`config.mk`:
```
export PLATFORM = ihp-sg13g2
export DESIGN_NAME = alu_exec_sequencer
export DESIGN_NICKNAME = d
export VERILOG_FILES = /design/src/rtl/alu_pkg.sv /design/src/rtl/regfile_8x8.sv /design/src/rtl/alu_exec_sequencer.sv
export SDC_FILE = /design/constraint.sdc
export NUM_CORES = 1
export LEC_CHECK = 0
export BUFFER_PORTS_ARGS = -buffer_cell sg13g2_buf_4
export CORE_UTILIZATION = 50
export CTS_CLUSTER_SIZE = 5
export DETAILED_ROUTE_END_ITERATION = 12
export PLACE_DENSITY = 0.72
export SLEW_MARGIN = 20
export SYNTH_ARGS = -nofsm -noshare
export SYNTH_HDL_FRONTEND = slang
export SYNTH_SLANG_ARGS = --single-unit
```
`constraint.sdc`:
```
create_clock -name clk -period 3.12 [get_ports clk]
set_input_delay 0.156 -clock clk [delete_from_list [all_inputs] [get_ports clk]]
set_output_delay 0.156 -clock clk [all_outputs]
set_load 0.03 [all_outputs]
```
`src/rtl/alu_pkg.sv`:
```
// Shared constants, opcodes and state encoding
// for the ALU execute/writeback sequencer.
package alu_pkg;

  localparam int ALU_DATA_W = 8;
  localparam int ALU_SEL_W  = 8;
  localparam int ALU_FLAG_W = 7;
  localparam int ALU_ADDR_W = 3;

  localparam logic [7:0] OP_NOP  = 8'h00;
  localparam logic [7:0] OP_ADD  = 8'h01;
  localparam logic [7:0] OP_SUB  = 8'h02;
  localparam logic [7:0] OP_MUL  = 8'h03;
  localparam logic [7:0] OP_DIV  = 8'h04;
  localparam logic [7:0] OP_INC  = 8'h05;
  localparam logic [7:0] OP_DEC  = 8'h06;
  localparam logic [7:0] OP_MOD  = 8'h07;
  localparam logic [7:0] OP_SHL  = 8'h08;
  localparam logic [7:0] OP_SHR  = 8'h09;
  localparam logic [7:0] OP_AND  = 8'h0A;
  localparam logic [7:0] OP_NAND = 8'h0B;
  localparam logic [7:0] OP_NOR  = 8'h0D;
  localparam logic [7:0] OP_OR   = 8'h0F;
  localparam logic [7:0] OP_XNOR = 8'h10;
  localparam logic [7:0] OP_XOR  = 8'h11;
  localparam logic [7:0] OP_ROL  = 8'h12;
  localparam logic [7:0] OP_ROR  = 8'h13;
  localparam logic [7:0] OP_LDI  = 8'h80;

  typedef enum logic [1:0] {
    ST_IDLE = 2'd0,
    ST_EXEC = 2'd1,
    ST_WB   = 2'd2
  } state_e;

  function automatic logic is_alu_op(input logic [7:0] op);
    return op inside {OP_ADD, OP_SUB, OP_MUL, OP_DIV,
                      OP_INC, OP_DEC, OP_MOD, OP_SHL,
                      OP_SHR, OP_AND, OP_NAND, OP_NOR,
                      OP_OR, OP_XNOR, OP_XOR, OP_ROL,
                      OP_ROR};
  endfunction

endpackage

```
`src/rtl/regfile_8x8.sv`:
```
// Register file: two combinational read ports, one debug
// read port, one synchronous write port, async clear.
module regfile_8x8
  import alu_pkg::*;
#(
  parameter int DATA_W = ALU_DATA_W,
  parameter int ADDR_W = ALU_ADDR_W
) (
  input  logic              clk,
  input  logic              rst,
  input  logic [ADDR_W-1:0] rs1_addr,
  input  logic [ADDR_W-1:0] rs2_addr,
  input  logic [ADDR_W-1:0] dbg_addr,
  output logic [DATA_W-1:0] rs1_data,
  output logic [DATA_W-1:0] rs2_data,
  output logic [DATA_W-1:0] dbg_data,
  input  logic              we,
  input  logic [ADDR_W-1:0] waddr,
  input  logic [DATA_W-1:0] wdata
);

  localparam int DEPTH = 2 ** ADDR_W;

  logic [DATA_W-1:0] mem_q [DEPTH];
  logic [DATA_W-1:0] mem_d [DEPTH];

  always_comb begin
    for (int i = 0; i < DEPTH; i++) begin
      mem_d[i] = mem_q[i];
    end
    if (we) begin
      mem_d[waddr] = wdata;
    end
  end

  always_ff @(posedge clk or posedge rst) begin
    if (rst) begin
      for (int i = 0; i < DEPTH; i++) begin
        mem_q[i] <= '0;
      end
    end else begin
      for (int i = 0; i < DEPTH; i++) begin
        mem_q[i] <= mem_d[i];
      end
    end
  end

  assign rs1_data = mem_q[rs1_addr];
  assign rs2_data = mem_q[rs2_addr];
  assign dbg_data = mem_q[dbg_addr];

endmodule

```
`src/rtl/alu_exec_sequencer.sv`:
```
// Execute/writeback controller wrapped around an external
// combinational ALU: IDLE -> EXEC -> WB, one op at a time.
module alu_exec_sequencer
  import alu_pkg::*;
#(
  parameter int DATA_W = ALU_DATA_W,
  parameter int SEL_W  = ALU_SEL_W,
  parameter int FLAG_W = ALU_FLAG_W,
  parameter int ADDR_W = ALU_ADDR_W
) (
  input  logic              clk,
  input  logic              rst,
  input  logic              instr_valid,
  output logic              instr_ready,
  input  logic [7:0]        instr_op,
  input  logic [ADDR_W-1:0] instr_rd,
  input  logic [ADDR_W-1:0] instr_rs1,
  input  logic [ADDR_W-1:0] instr_rs2,
  input  logic [DATA_W-1:0] instr_imm,
  output logic [DATA_W-1:0] alu_operand1,
  output logic [DATA_W-1:0] alu_operand2,
  output logic [SEL_W-1:0]  alu_sel,
  input  logic [DATA_W-1:0] alu_result,
  input  logic [FLAG_W-1:0] alu_flags,
  output logic [FLAG_W-1:0] flags_q,
  output logic              done,
  output logic              illegal,
  input  logic [ADDR_W-1:0] dbg_addr,
  output logic [DATA_W-1:0] dbg_data
);

  state_e            state_q, state_d;
  logic [7:0]        op_q, op_d;
  logic [ADDR_W-1:0] rd_q, rd_d;
  logic [ADDR_W-1:0] rs1_q, rs1_d;
  logic [ADDR_W-1:0] rs2_q, rs2_d;
  logic [DATA_W-1:0] imm_q, imm_d;
  logic [DATA_W-1:0] res_q, res_d;
  logic [FLAG_W-1:0] hflg_q, hflg_d;
  logic [FLAG_W-1:0] flags_d;

  logic [DATA_W-1:0] rs1_data, rs2_data;
  logic              we;
  logic [DATA_W-1:0] wdata;

  logic cls_alu, cls_ldi, cls_nop, cls_bad;

  always_comb begin
    cls_alu = is_alu_op(op_q);
    cls_ldi = (op_q == OP_LDI);
    cls_nop = (op_q == OP_NOP);
    cls_bad = !cls_alu && !cls_ldi && !cls_nop;
  end

  regfile_8x8 #(
    .DATA_W (DATA_W),
    .ADDR_W (ADDR_W)
  ) u_rf (
    .clk      (clk),
    .rst      (rst),
    .rs1_addr (rs1_q),
    .rs2_addr (rs2_q),
    .dbg_addr (dbg_addr),
    .rs1_data (rs1_data),
    .rs2_data (rs2_data),
    .dbg_data (dbg_data),
    .we       (we),
    .waddr    (rd_q),
    .wdata    (wdata)
  );

  always_comb begin
    state_d      = state_q;
    op_d         = op_q;
    rd_d         = rd_q;
    rs1_d        = rs1_q;
    rs2_d        = rs2_q;
    imm_d        = imm_q;
    res_d        = res_q;
    hflg_d       = hflg_q;
    flags_d      = flags_q;
    instr_ready  = 1'b0;
    alu_operand1 = '0;
    alu_operand2 = '0;
    alu_sel      = '0;
    done         = 1'b0;
    illegal      = 1'b0;
    we           = 1'b0;
    wdata        = '0;
    unique case (state_q)
      ST_IDLE: begin
        instr_ready = 1'b1;
        if (instr_valid) begin
          op_d    = instr_op;
          rd_d    = instr_rd;
          rs1_d   = instr_rs1;
          rs2_d   = instr_rs2;
          imm_d   = instr_imm;
          state_d = ST_EXEC;
        end
      end
      ST_EXEC: begin
        if (cls_alu) begin
          alu_operand1 = rs1_data;
          alu_operand2 = rs2_data;
          alu_sel      = SEL_W'(op_q);
        end
        res_d   = alu_result;
        hflg_d  = alu_flags;
        state_d = ST_WB;
      end
      ST_WB: begin
        done    = 1'b1;
        illegal = cls_bad;
        if (cls_alu) begin
          we      = 1'b1;
          wdata   = res_q;
          flags_d = hflg_q;
        end else if (cls_ldi) begin
          we    = 1'b1;
          wdata = imm_q;
        end
        state_d = ST_IDLE;
      end
      default: state_d = ST_IDLE;
    endcase
  end

  always_ff @(posedge clk or posedge rst) begin
    if (rst) begin
      state_q <= ST_IDLE;
      op_q    <= '0;
      rd_q    <= '0;
      rs1_q   <= '0;
      rs2_q   <= '0;
      imm_q   <= '0;
      res_q   <= '0;
      hflg_q  <= '0;
      flags_q <= '0;
    end else begin
      state_q <= state_d;
      op_q    <= op_d;
      rd_q    <= rd_d;
      rs1_q   <= rs1_d;
      rs2_q   <= rs2_d;
      imm_q   <= imm_d;
      res_q   <= res_d;
      hflg_q  <= hflg_d;
      flags_q <= flags_d;
    end
  end

endmodule

```
Word-level counts from Yosys, hierarchy flattened
Index checks and enable logic that the tools add are counted.
Widths: inputs -> output; s select.
Operators by class
  equality and inequality tests: 21
  magnitude comparators: 5
  bitwise operators: 4
  muxes and demuxes: 29
  reductions and logical operators: 11
Operators with widths (count)
  $mux 8: 16
  $bmux 8 s3: 3
  $bwmux 64: 1
  $eq 8x4->1 const B: 6
  $eq 8x3->1 const B: 4
  $eq 8x5->1 const B: 4
  $demux 8 s3: 1
  $reduce_bool 17->1: 1
  $eq 8x2->1 const B: 2
  $ge 4x4->1 const B: 4
  $not 3->4: 4
  $eq 8x1->1 const B: 1
  $eq 8x8->1 const B: 1
  $logic_not 8->1: 1
  $mux 1: 6
  $lt 4x1->1 const B: 1
  $pmux 2 s2: 1
  $reduce_and 2->1: 2
  $logic_and 1x1->1: 3
  $logic_not 1->1: 3
  $eq 2x1->1 const B: 1
  $eq 2x2->1 const B: 1
  $logic_not 2->1: 1
  $mux 2: 1
  $ne 2x2->1 const B: 1
Word-level totals
  input bits: 46
  output and inout port bits: 42
  logic and storage cells: 87
  register bits: 113

Logic depth before layout (Yosys ltp)
Gate-level depths: netlist of the first run.
  depth in word-level cells: 6
  gate-level depth with buffers: 9
  gate-level depth less buffers: 6

Cells and area by module
From an unflattened synthesis of the first run, not the netlist that was laid out.
Second synthesis, totals
  cells, all modules: 415
  area, all modules: 11087.8 sq um
Modules (own cells, without submodules)
  regfile_8x8: cells an instance 245, area each 7108.8 sq um, seq. area each 3135.3 sq um, instances 1
  alu_exec_sequencer: cells an instance 170, area each 3979.0 sq um, seq. area each 2400.5 sq um, instances 1

Worst setup path before layout of the first run
Ideal clock, no wire load.
  path kind: reg-to-output
  from: reg rs1_q[0]
  to: out alu_operand1[6]
  buffers on the path: 2
  data arrival time: 1.043 ns
  cell stages (with the launch flop): 7
  setup slack: 1.921 ns
  data required time: 2.964 ns
  path through: dfrbpq_1 -> buf_2 -> buf_2 -> mux4_1 -> nor2b_1 -> a21oi_1 -> nor2_1
Between the ends
  word-level cells in the longest chain between the ends: 6
Ends and longest elaborated chain
  start, declared: RTL line alu_exec_sequencer.sv:35  | logic [ADDR_W-1:0] rs1_q, rs1_d;
  start signal, assigned: RTL line alu_exec_sequencer.sv:144  | rs1_q <= rs1_d;
  $not 3->4 (not written as such): RTL line regfile_8x8.sv:48  | assign rs1_data = mem_q[rs1_addr];
  $bmux 8 s3: RTL line regfile_8x8.sv:48
  $mux 8 (not written as such) (2 in a row): RTL line regfile_8x8.sv:48
  $mux 8: RTL line alu_exec_sequencer.sv:103  | if (cls_alu) begin
  $mux 8: RTL line alu_exec_sequencer.sv:90  | unique case (state_q)
  end, declared: RTL line alu_exec_sequencer.sv:20  | output logic [DATA_W-1:0] alu_operand1,
No other way between the ends. The select of a mux whose other input is x is not followed.

Worst setup path after layout of the first run
  from: reg op_q[2]
  to: out alu_operand1[4]
Between the ends
  word-level cells in the longest chain between the ends: 4
  elaborated cells between the ends (all ways): 20
  those cells by class: eq/ne (17); mux (2); reduce/logical (1)
Ends and longest elaborated chain
  start, declared: RTL line alu_exec_sequencer.sv:33  | logic [7:0] op_q, op_d;
  start signal, assigned: RTL line alu_exec_sequencer.sv:142  | op_q <= op_d;
  $eq 8x1->1, or another cell as far along: RTL line alu_pkg.sv:37  | return op inside {OP_ADD, OP_SUB, OP_MUL, OP_DIV,
  $reduce_bool 17->1 *: RTL line alu_pkg.sv:37
  $mux 8 *: RTL line alu_exec_sequencer.sv:103
  $mux 8 *: RTL line alu_exec_sequencer.sv:90
Every way passes the cells marked *; elsewhere a longest branch is shown, timed or not.

==> results of run 1 <==
cells in the mapped netlist, drive strengths merged:
library cell / count / share of area
dfrbpq: 113 / 0.50
mux2: 111 / 0.18
buf: 49 / 0.051
mux4: 48 / 0.16
a21oi: 19 / 0.016
nor2: 19 / 0.012
nand2: 18 / 0.012
o21ai: 18 / 0.015
nor2b: 17 / 0.014
inv: 14 / 0.0070
and2: 6 / 0.0049
a21o: 5 / 0.0057
nand3: 5 / 0.0041
and4: 2 / 0.0026
nand2b: 2 / 0.0016
nor3: 2 / 0.0016
a221oi: 1 / 0.0013
and3: 1 / 0.0011
nand3b: 1 / 0.0011
nand4: 1 / 0.00098
nor4: 1 / 0.0020
tielo: 1 / 0.00065
per-layer routing:
layer	share of wire	wire length [um]	global-route usage
Metal5	0.0017	37	0
Metal4	0.017	380	0.003851
Metal3	0.46	10050	0.1474
Metal2	0.52	11430	0.2189
sequential cells by signal (all words and copies together) (netlist names):
name	cells
res_q	8
rs1_q	3
u_rf.mem_q	64
rd_q	3
hflg_q	7
rs2_q	3
op_q	8
state_q	2
flags_q	7
imm_q	8
cell type report:
cell class,instances,share of cell area
tie,3,0.001521
timing repair buffer,168,0.1533
multi-input combinational,277,0.3424
inverter,14,0.005449
clock buffer,49,0.1050
clock inverter,15,0.005702
sequential,113,0.3866
critical path, cell delays in order, from the launching register on:
cell and delay (ns):
dfrbpq_1 0.23, nor4_2 0.09, o21ai_1 0.24, nand3_1 0.40
buf_1 0.20, buf_1 0.16, nor2_1 0.10, buf_4 0.13
cells by family after synthesis:
family	synth area share
muxes	0.3464
other	0.0006542
DFF	0.4990
AOI/OAI and AO/OA	0.03729
and+or+nand+nor	0.05823
buffers and inverters	0.05839
timing repair:
action,in CTS,in global routing
resized for setup,0,0
endpoints found under the hold margin,40,0
hold buffers,40,0
endpoints found under the setup margin,0,0
final timing paths:
check,to,slack [ns]
min,hflg_q[5]$_DFFE_PP0P_,0.09
min in group clk,imm_q[6]$_DFFE_PP0P_,0.11
min reg2reg,res_q[4]$_DFFE_PP0P_,0.30
max,alu_operand1[4],1.04
max in group asynchronous,u_rf.mem_q[22]$_DFFE_PP0P_,2.05
max reg2reg,u_rf.mem_q[34]$_DFFE_PP0P_,1.25
layout by cell type (no fill, tap or decap), types with 6 or more instances in the layout:
cell / netlist / final
o21ai_1: 18 / 18
nor2b_1: 17 / 17
buf_4: 9 / 84
nand2_1: 18 / 18
buf_1: 18 / 42
a21oi_1: 19 / 19
buf_16: 1 / 16
dfrbpq_1: 113 / 113
buf_8: 5 / 33
mux4_1: 48 / 48
dlygate4sd3_1: 0 / 40
inv_1: 13 / 28
nor2_1: 19 / 19
and2_1: 6 / 6
mux2_1: 111 / 111
power by group through the flow:
| stage | Clock, uW | Sequential, uW | Combinational (uW) |
|---|---|---|---|
| after detailed placement | 0 | 2330 | 694 |
| after CTS | 2130 | 2320 | 728 |
| after global routing | 2220 | 2340 | 768 |
| after global placement | 0 | 2330 | 686 |
| final | 2120 | 2320 | 727 |
| after floorplan | 0 | 2320 | 523 |
metrics by stage:
step           std cells  power, uW
2_1_floorplan        456       2847
3_3_place_gp         535       3014
3_5_place_dp         535       3028
4_1_cts              639       5179
5_1_grt              639       5322
6_report             639       5163
==> impl_metrics.json, run 1 <==
{
  "fin_area_um2": 14320,
  "grt_pass1_vias": 4649,
  "power_frac_comb": 0.141,
  "grt_max_degree": 17,
  "yosysWarnings": 1,
  "min_path_type": "in -> async",
  "cts_max_path_buffers": 3,
  "synth_seq_area_share": 0.4990,
  "tapCellCount": 0,
  "fanout_violations": 1,
  "cap_viol_max_count": 0,
  "clock_skew_ns": 0.008821,
  "utilization": 0.6549,
  "seq_area_um2": 5536,
  "status": "finished, violations left",
  "worst_slack_ns": 1.037,
  "min_period_over_period": 0.6676,
  "p_per_area_nw_per_um2": 360.6,
  "max_freq_ghz": 0.4801,
  "drc": 0,
  "post-dp-hpwl_um": 15550,
  "core-area_um2": 21870,
  "grt_pass1_wl_um": 34270,
  "layout.nets": 672,
  "relSlewSlack": 0.7002,
  "die_height_um": 184.0,
  "reg2reg_from": "op_q[2]$_DFFE_PP0P_",
  "netlist_area_um2": 11090,
  "place_area_um2": 12080,
  "ant_nets": 0,
  "finalSetupTns_ns": 0,
  "routed_via_density": 6.557,
  "hold_viol": 0,
  "die_w_um": 184.0,
  "grtUsageTotal": 0.09062,
  "antenna_found_initial": 0,
  "drt_wl_total_um": 21900,
  "syn_area_per_cell_um2": 24.43,
  "swShare": 0.1842,
  "cts_root_buf": "buf_8",
  "drt_pre_antenna_iters": 4,
  "report.final.slew_viol_count": 0,
  "routabilityCongestion": 0.5222,
  "pwr-share-clk": 0.410,
  "cts_made_buffers": 49,
  "pwr-share-seq": 0.449,
  "syn2layout_area_growth_pct": 29.08,
  "end_kind": "output pin",
  "ys_ff_latch": 113,
  "clk_latency_ns": 0.37,
  "rsz0062_at_grt": "false",
  "p_leak_uw": 0.6116,
  "clkTransAtPathRegs_ns": 0.02,
  "overflow": 0,
  "worst_r2r_path_depth": 6,
  "insertedDiodeCount": 0,
  "die_area_um2": 33840,
  "vias": 4190,
  "critical_path_required_ns": 2.96,
  "start_util": 0.5073,
  "clock_sinks": 113,
  "multi_input_area_um2": 4903,
  "ir_worst_vdd_v": 0.006576,
  "syn-instance-count": 454,
  "worst_pin_slew_ns": 0.7516,
  "holdWs_ns": 0.08575,
  "crit_type": "reg -> out",
  "p_int_uw": 4212,
  "fin_crit_ns": 2.083,
  "drive_above_1_share": 0.2144,
  "io_buffers": 84,
  "worst-path-max-fanout": 8,
  "synth_cell_type_count": 27,
  "fill_cells": 930,
  "arrival_ns": 1.93,
  "switching_power_uw": 950.8,
  "violations": "fanout limit",
  "dp_slack_ns": 1.251,
  "io_pins": 88,
  "cp-start-kind": "register",
  "crit_path_start": "op_q[2]$_DFFE_PP0P_",
  "postCtsSetupRepairBufs": 0,
  "cts_tree": "built",
  "post_drt_wl_per_cell_um": 34.27,
  "num_rows": 39,
  "drt_iter0_markers": 311,
  "cts_max_level": 5,
  "setup_violations": 0
}
Power figures use the tool's default switching activity.
==> run 2: changes to the inputs <==
==> constraint.sdc (replaced) <==
create_clock -name clk -period 2.15 [get_ports clk]
set_input_delay 0.1075 -clock clk [delete_from_list [all_inputs] [get_ports clk]]
set_output_delay 0.1075 -clock clk [all_outputs]
set_load 0.03 [all_outputs]
==> run 2 against run 1 <==
  * Global-route usage decreased by 0.23 points
  * The flow still finishes with violations (fanout limit)
  * Die area stayed put
  * Non-clock buffer count up 7
  * Setup slack got worse by 0.62 ns
  * Sequential share of layout area down 0.19 points
  * Highest routed layer is now Metal4
  * Total power rose by 46%
  * Core utilization up 0.32 points
  * Clock power increased by 46%
  * Worst hold slack worse by 0.051 ns
==> impl_metrics.json, run 2 (synthesis gave the netlist of run 1 again) <==
{
  "grt.busiest_layer": "Metal2",
  "wl_metal3_um": 9789,
  "drive_above_1_share": 0.2152,
  "cts_max_level": 5,
  "die_height_um": 184.0,
  "status": "finished, violations left",
  "hp-start": "instr_valid",
  "antenna_found_initial": 0,
  "min_path_type": "in -> reg",
  "routed_via_density": 6.460,
  "fin_area_um2": 14390,
  "crit_path_start": "op_q[2]$_DFFE_PP0P_",
  "post_cts_resized": 0,
  "ir_worst_vdd_v": 0.005874,
  "grt_max_degree": 17,
  "worst-path-max-fanout": 8,
  "p_per_area_nw_per_um2": 522.3,
  "syn2layout_area_growth_pct": 29.70,
  "clkTransAtPathRegs_ns": 0.02,
  "use_metal4": 0.001726,
  "drt_wl_total_um": 21510,
  "die_w_um": 184.0,
  "grtUsageTotal": 0.08831,
  "tapCellCount": 0,
  "insertedDiodeCount": 0,
  "io_pins": 88,
  "grt_use_metal2": 0.2203,
  "min_period_over_period": 0.8051,
  "drc": 0,
  "rsz0062_at_grt": "false",
  "ant_nets": 0,
  "hold_viol": 0,
  "cp-start-kind": "register",
  "arrival_ns": 1.62,
  "place_inst": 540,
  "relSlewSlack": 0.8232,
  "vias": 4173,
  "clock_skew_ns": 0.006993,
  "layout.nets": 679,
  "cap_viol_max_count": 0,
  "core-area_um2": 21870,
  "cts_tree": "built",
  "reg2reg_from": "op_q[3]$_DFFE_PP0P_",
  "routabilityCongestion": 0.5342,
  "fin_crit_ns": 1.731,
  "max_stage_delay_ns": 0.25,
  "post_drt_wl_per_cell_um": 33.29,
  "largest_reg_flops": 64,
  "clk_latency_ns": 0.36,
  "wl_metal4_um": 297,
  "drt_pre_antenna_iters": 4,
  "cts_root_buf": "buf_8",
  "use_metal3": 0.1398,
  "utilization": 0.6580,
  "power_uw": 7515,
  "overflow": 0,
  "report.final.slew_viol_count": 0,
  "regMostFlops": "u_rf.mem_q",
  "cp_common_cell": "buf_4",
  "grt_pass1_vias": 4652,
  "start_util": 0.5073,
  "crit_chain": "nor4_2 -> o21ai_1 -> nand3_1 -> buf_4 -> buf_1 -> nor2_1 -> buf_4",
  "final_cell_mix": "dfrbpq_1 (113), mux2_1 (111), buf_4 (85), mux4_1 (48), buf_1 (47)",
  "metal2_length_um": 11420,
  "layout.cells.most_common": "dfrbpq_1",
  "io_buffers": 84,
  "cts_max_path_buffers": 3,
  "violations": "fanout limit",
  "cts_made_buffers": 49,
  "crit_type": "reg -> out",
  "instances_no_fill": 646,
  "p_leak_uw": 0.6050,
  "fanout_violations": 1,
  "die_area_um2": 33840,
  "clock_sinks": 113,
  "setup_violations": 0,
  "grt_pass1_wl_um": 33540,
  "post-dp-hpwl_um": 15110,
  "end_kind": "output pin",
  "num_rows": 39,
  "place_area_um2": 12120,
  "max_freq_ghz": 0.5777,
  "finalSetupTns_ns": 0,
  "slowest_stage": "nor4_2",
  "drt_iter0_markers": 262,
  "critical_path_required_ns": 2.04,
  "worst_pin_slew_ns": 0.4434
}
[run 2: changes by cell type in the layout (fill, tap and decap cells not counted)]
| cell | previous run | this run |
|---|---|---|
| inv_2 | 1 | 2 |
| inv_1 | 28 | 27 |
| buf_4 | 84 | 85 |
| buf_1 | 42 | 47 |
| dlygate4sd3_1 | 40 | 41 |
[run 2: path summary, 6_finish.rpt]
check / cells past startpoint / endpoint / slack (ns)
setup / recovery: 7 / alu_operand2[5] / 0.42
hold / removal: 3 / state_q[0]$_DFFE_PP0P_ / 0.03
setup reg to reg: 6 / u_rf.mem_q[57]$_DFFE_PP0P_ / 0.54
hold reg to reg: 2 / res_q[1]$_DFFE_PP0P_ / 0.30
max in group asynchronous: 6 / u_rf.mem_q[14]$_DFFE_PP0P_ / 1.03
min in group asynchronous: 3 / u_rf.mem_q[59]$_DFFE_PP0P_ / 0.35
[run 2: area by class of cell]
type	instances	area [um2]
fillers	952	7477
flip-flops and latches	113	5536
multi-input cells	277	4903
repair buffers	175	2263
clock buffers	49	1504
clock inverters	15	81.65
inverters	14	79.83
tie cells	3	21.77
[run 2: layer usage]
layer | share of wire | vias up
Metal3 | 0.46 | 44
Metal1 | - | 2170
Metal2 | 0.53 | 1959
Metal4 | 0.014 | 0
Metal5 | 0 | -
[run 2: critical path: cells and delay by family, from the launching register on]
family,cells,cell delay (ns)
flip-flops,1,0.21
AND/OR/NAND/NOR,3,0.41
buffers and inverters,3,0.40
AO/OA/AOI/OAI,1,0.23
[run 2: report_power, final]
part	switching, uW	internal (uW)	total, uW
sequential	127	3210	3340
clock	867	2220	3090
combinational	405	680	1090
[run 2: repair_timing]
action | in CTS | in global routing
hold buffers | 41 | 0
setup buffers | 0 | 1
endpoints found under the hold margin | 41 | 0
endpoints found under the setup margin | 0 | 9
[run 2: through the flow]
step           hold WS (ns)  setup slack, ns
5_1_grt             0.01643           0.2396
4_1_cts             0.01179           0.1317
3_5_place_dp         0.2728           0.5446
2_1_floorplan        0.2031           0.8445
6_report            0.03471           0.4190
3_3_place_gp         0.2712           0.5941
==> run 3: changes to the inputs <==
==> constraint.sdc (replaced) <==
create_clock -name clk -period 1.6 [get_ports clk]
set_input_delay 0.08 -clock clk [delete_from_list [all_inputs] [get_ports clk]]
set_output_delay 0.08 -clock clk [all_outputs]
set_load 0.03 [all_outputs]
==> run 3 against run 2 <==
  * The run still ends with fanout limit unresolved
  * Cell count rose by 5.0%
  * Sequential cell count unchanged
  * Design area is 3.3% higher
  * Largest cell class unchanged
  * First-iteration DRC count up 0.76%
  * Die area unchanged
  * Sequential share of layout area fell by 1.2 points
  * Core utilization rose by 2.2 points
  * Clock power is 35% higher
  * Largest power group unchanged
  * Combinational power up 37%
  * Clock-buffer cell count did not move
  * Routed wire length rose by 6.0%
==> impl_metrics.json, run 3 (synthesis gave the netlist of run 1 again) <==
{
  "clock_skew_ns": 0.006126,
  "hold_depth": 4,
  "cap_viol_max_count": 0,
  "power_uw": 10190,
  "grt_max_degree": 17,
  "worst_slack_ns": 0.1051,
  "min_path_type": "in -> reg",
  "r2r-end": "u_rf.mem_q[41]$_DFFE_PP0P_",
  "worst_r2r_path_depth": 8,
  "grtUsageTotal": 0.09213,
  "drt_iter0_markers": 264,
  "post_drt_wl_per_cell_um": 33.64,
  "holdPathEnd": "res_q[4]$_DFFE_PP0P_",
  "max_freq_ghz": 0.6690,
  "cts_max_path_buffers": 3,
  "clkTransAtPathRegs_ns": 0.02,
  "drive_above_1_share": 0.2566,
  "io_pins": 88,
  "io_buffers": 84,
  "cts_made_buffers": 49,
  "routed_via_density": 6.426,
  "die_w_um": 184.0,
  "crit_type": "reg -> out",
  "status": "finished, violations left",
  "fill_cells": 923,
  "min_period_over_period": 0.9343,
  "largest_reg_flops": 64,
  "start_util": 0.5073,
  "insertedDiodeCount": 0,
  "ff2ff_setup_slack_ns": 0.16,
  "hp-start": "alu_result[4]",
  "cp-start-kind": "register",
  "tapCellCount": 0,
  "setup_violations": 0,
  "drc": 0,
  "fin_area_um2": 14860,
  "drt_wl_total_um": 22810,
  "fanout_violations": 1,
  "routabilityCongestion": 0.5410,
  "core-area_um2": 21870,
  "layout.nets": 711,
  "hold_viol": 0,
  "worst-path-max-fanout": 5,
  "reg2reg_from": "op_q[3]$_DFFE_PP0P_",
  "violations": "fanout limit",
  "die_area_um2": 33840,
  "clock_sinks": 113,
  "vias": 4357,
  "relSlewSlack": 0.8774,
  "p_leak_uw": 0.5847,
  "rsz0062_at_grt": "true",
  "worst_pin_slew_ns": 0.3075,
  "ant_nets": 0,
  "num_rows": 39,
  "cts_max_level": 5,
  "grt_pass1_vias": 4816,
  "grt_pass1_wl_um": 35020,
  "antenna_found_initial": 0,
  "ir_worst_vdd_v": 0.005833,
  "critical_path_required_ns": 1.52,
  "clk_latency_ns": 0.36,
  "p_per_area_nw_per_um2": 686.0,
  "post-dp-hpwl_um": 15800,
  "regMostFlops": "u_rf.mem_q",
  "dp_slack_ns": 0.07862,
  "final_cell_mix": "mux2_1 (111), dfrbpq_1 (108), buf_4 (91), buf_1 (58), mux4_1 (48)",
  "layout.cells.most_common": "mux2_1",
  "arrival_ns": 1.41,
  "overflow": 0,
  "die_height_um": 184.0,
  "cts_tree": "built",
  "drt_pre_antenna_iters": 4,
  "cts_root_buf": "buf_8",
  "place_area_um2": 12360,
  "report.final.slew_viol_count": 0,
  "end_kind": "output pin",
  "fin_crit_ns": 1.495,
  "syn2layout_area_growth_pct": 33.95
}
[run 3: changes by cell type in the layout (fill, tap and decap cells not counted)]
cell           previous run  this run
buf_1                    47        58
buf_2                     2         8
buf_4                    85        91
buf_8                    33        41
dfrbpq_1                113       108
dfrbpq_2                  0         5
dlygate4sd3_1            41        42
nor2_1                   19         9
nor2_2                    0        10
[run 3: routing by layer]
layer   vias to the layer above  GRT usage  wire length (um)
Metal3                       73     0.1444             10040
Metal2                     2059     0.2315             12090
Metal4                        0   0.001992               677
Metal1                     2225          -                 -
Metal5                        -          0                 0
[run 3: how the worst max path moves through the flow]
| stage | start | cells past startpoint | end | slack [ns] |
|---|---|---|---|---|
| 2_1_floorplan | rst | 1 | flags_q[0]$_DFFE_PP0P_ | 0.32 |
| 3_3_place_gp | op_q[2]$_DFFE_PP0P_ | 5 | u_rf.mem_q[6]$_DFFE_PP0P_ | 0.14 |
| 3_5_place_dp | op_q[2]$_DFFE_PP0P_ | 7 | u_rf.mem_q[0]$_DFFE_PP0P_ | 0.08 |
| 4_1_cts | op_q[2]$_DFFE_PP0P_ | 8 | alu_operand1[7] | 0.01 |
| 5_1_grt | op_q[3]$_DFFE_PP0P_ | 8 | alu_operand1[0] | -0.005 |
| 6_report | op_q[3]$_DFFE_PP0P_ | 8 | alu_operand2[6] | 0.11 |
[run 3: critical path, stage by stage, from the launching register on]
cell	delay (ns)
dfrbpq_2	0.19
and2_1	0.08
o21ai_1	0.12
buf_2	0.11
nand3_1	0.13
buf_8	0.13
buf_4	0.10
nor2_1	0.07
buf_4	0.12
[run 3: timing repair]
action | 4_1_cts | 5_1_grt
pin swaps | 2 | 2
hold endpoints to repair | 42 | 0
resized for setup | 7 | 22
setup buffers | 4 | 8
setup endpoints to repair | 11 | 45
hold buffers | 42 | 0
[run 3: power by group]
group / internal, uW / switching (uW)
logic: 959 / 527
registers: 4330 / 210
clock network: 2980 / 1190
[run 3: cell type report]
class / count / area [um2] / area share
Clock buffer: 49 / 1504 / 0.1012
Clock inverter: 15 / 81.65 / 0.005495
Inverter: 14 / 79.83 / 0.005372
Multi-Input combinational cell: 277 / 4939 / 0.3324
Sequential cell: 113 / 5545 / 0.3731
Tie cell: 3 / 21.77 / 0.001465
Timing Repair Buffer: 207 / 2689 / 0.1810
[run 3: through the flow]
step / hold WS (ns) / util / setup TNS [ns] / std cells
after global placement: 0.2449 / 0.5652 / 0 / 560
after CTS: 0.2518 / 0.6717 / 0 / 670
final: 0.2621 / 0.6796 / 0 / 678
after global routing: 0.2606 / 0.6796 / -0.008491 / 678
after floorplan: 0.1756 / - / 0 / 456
after detailed placement: 0.2435 / 0.5652 / 0 / 560
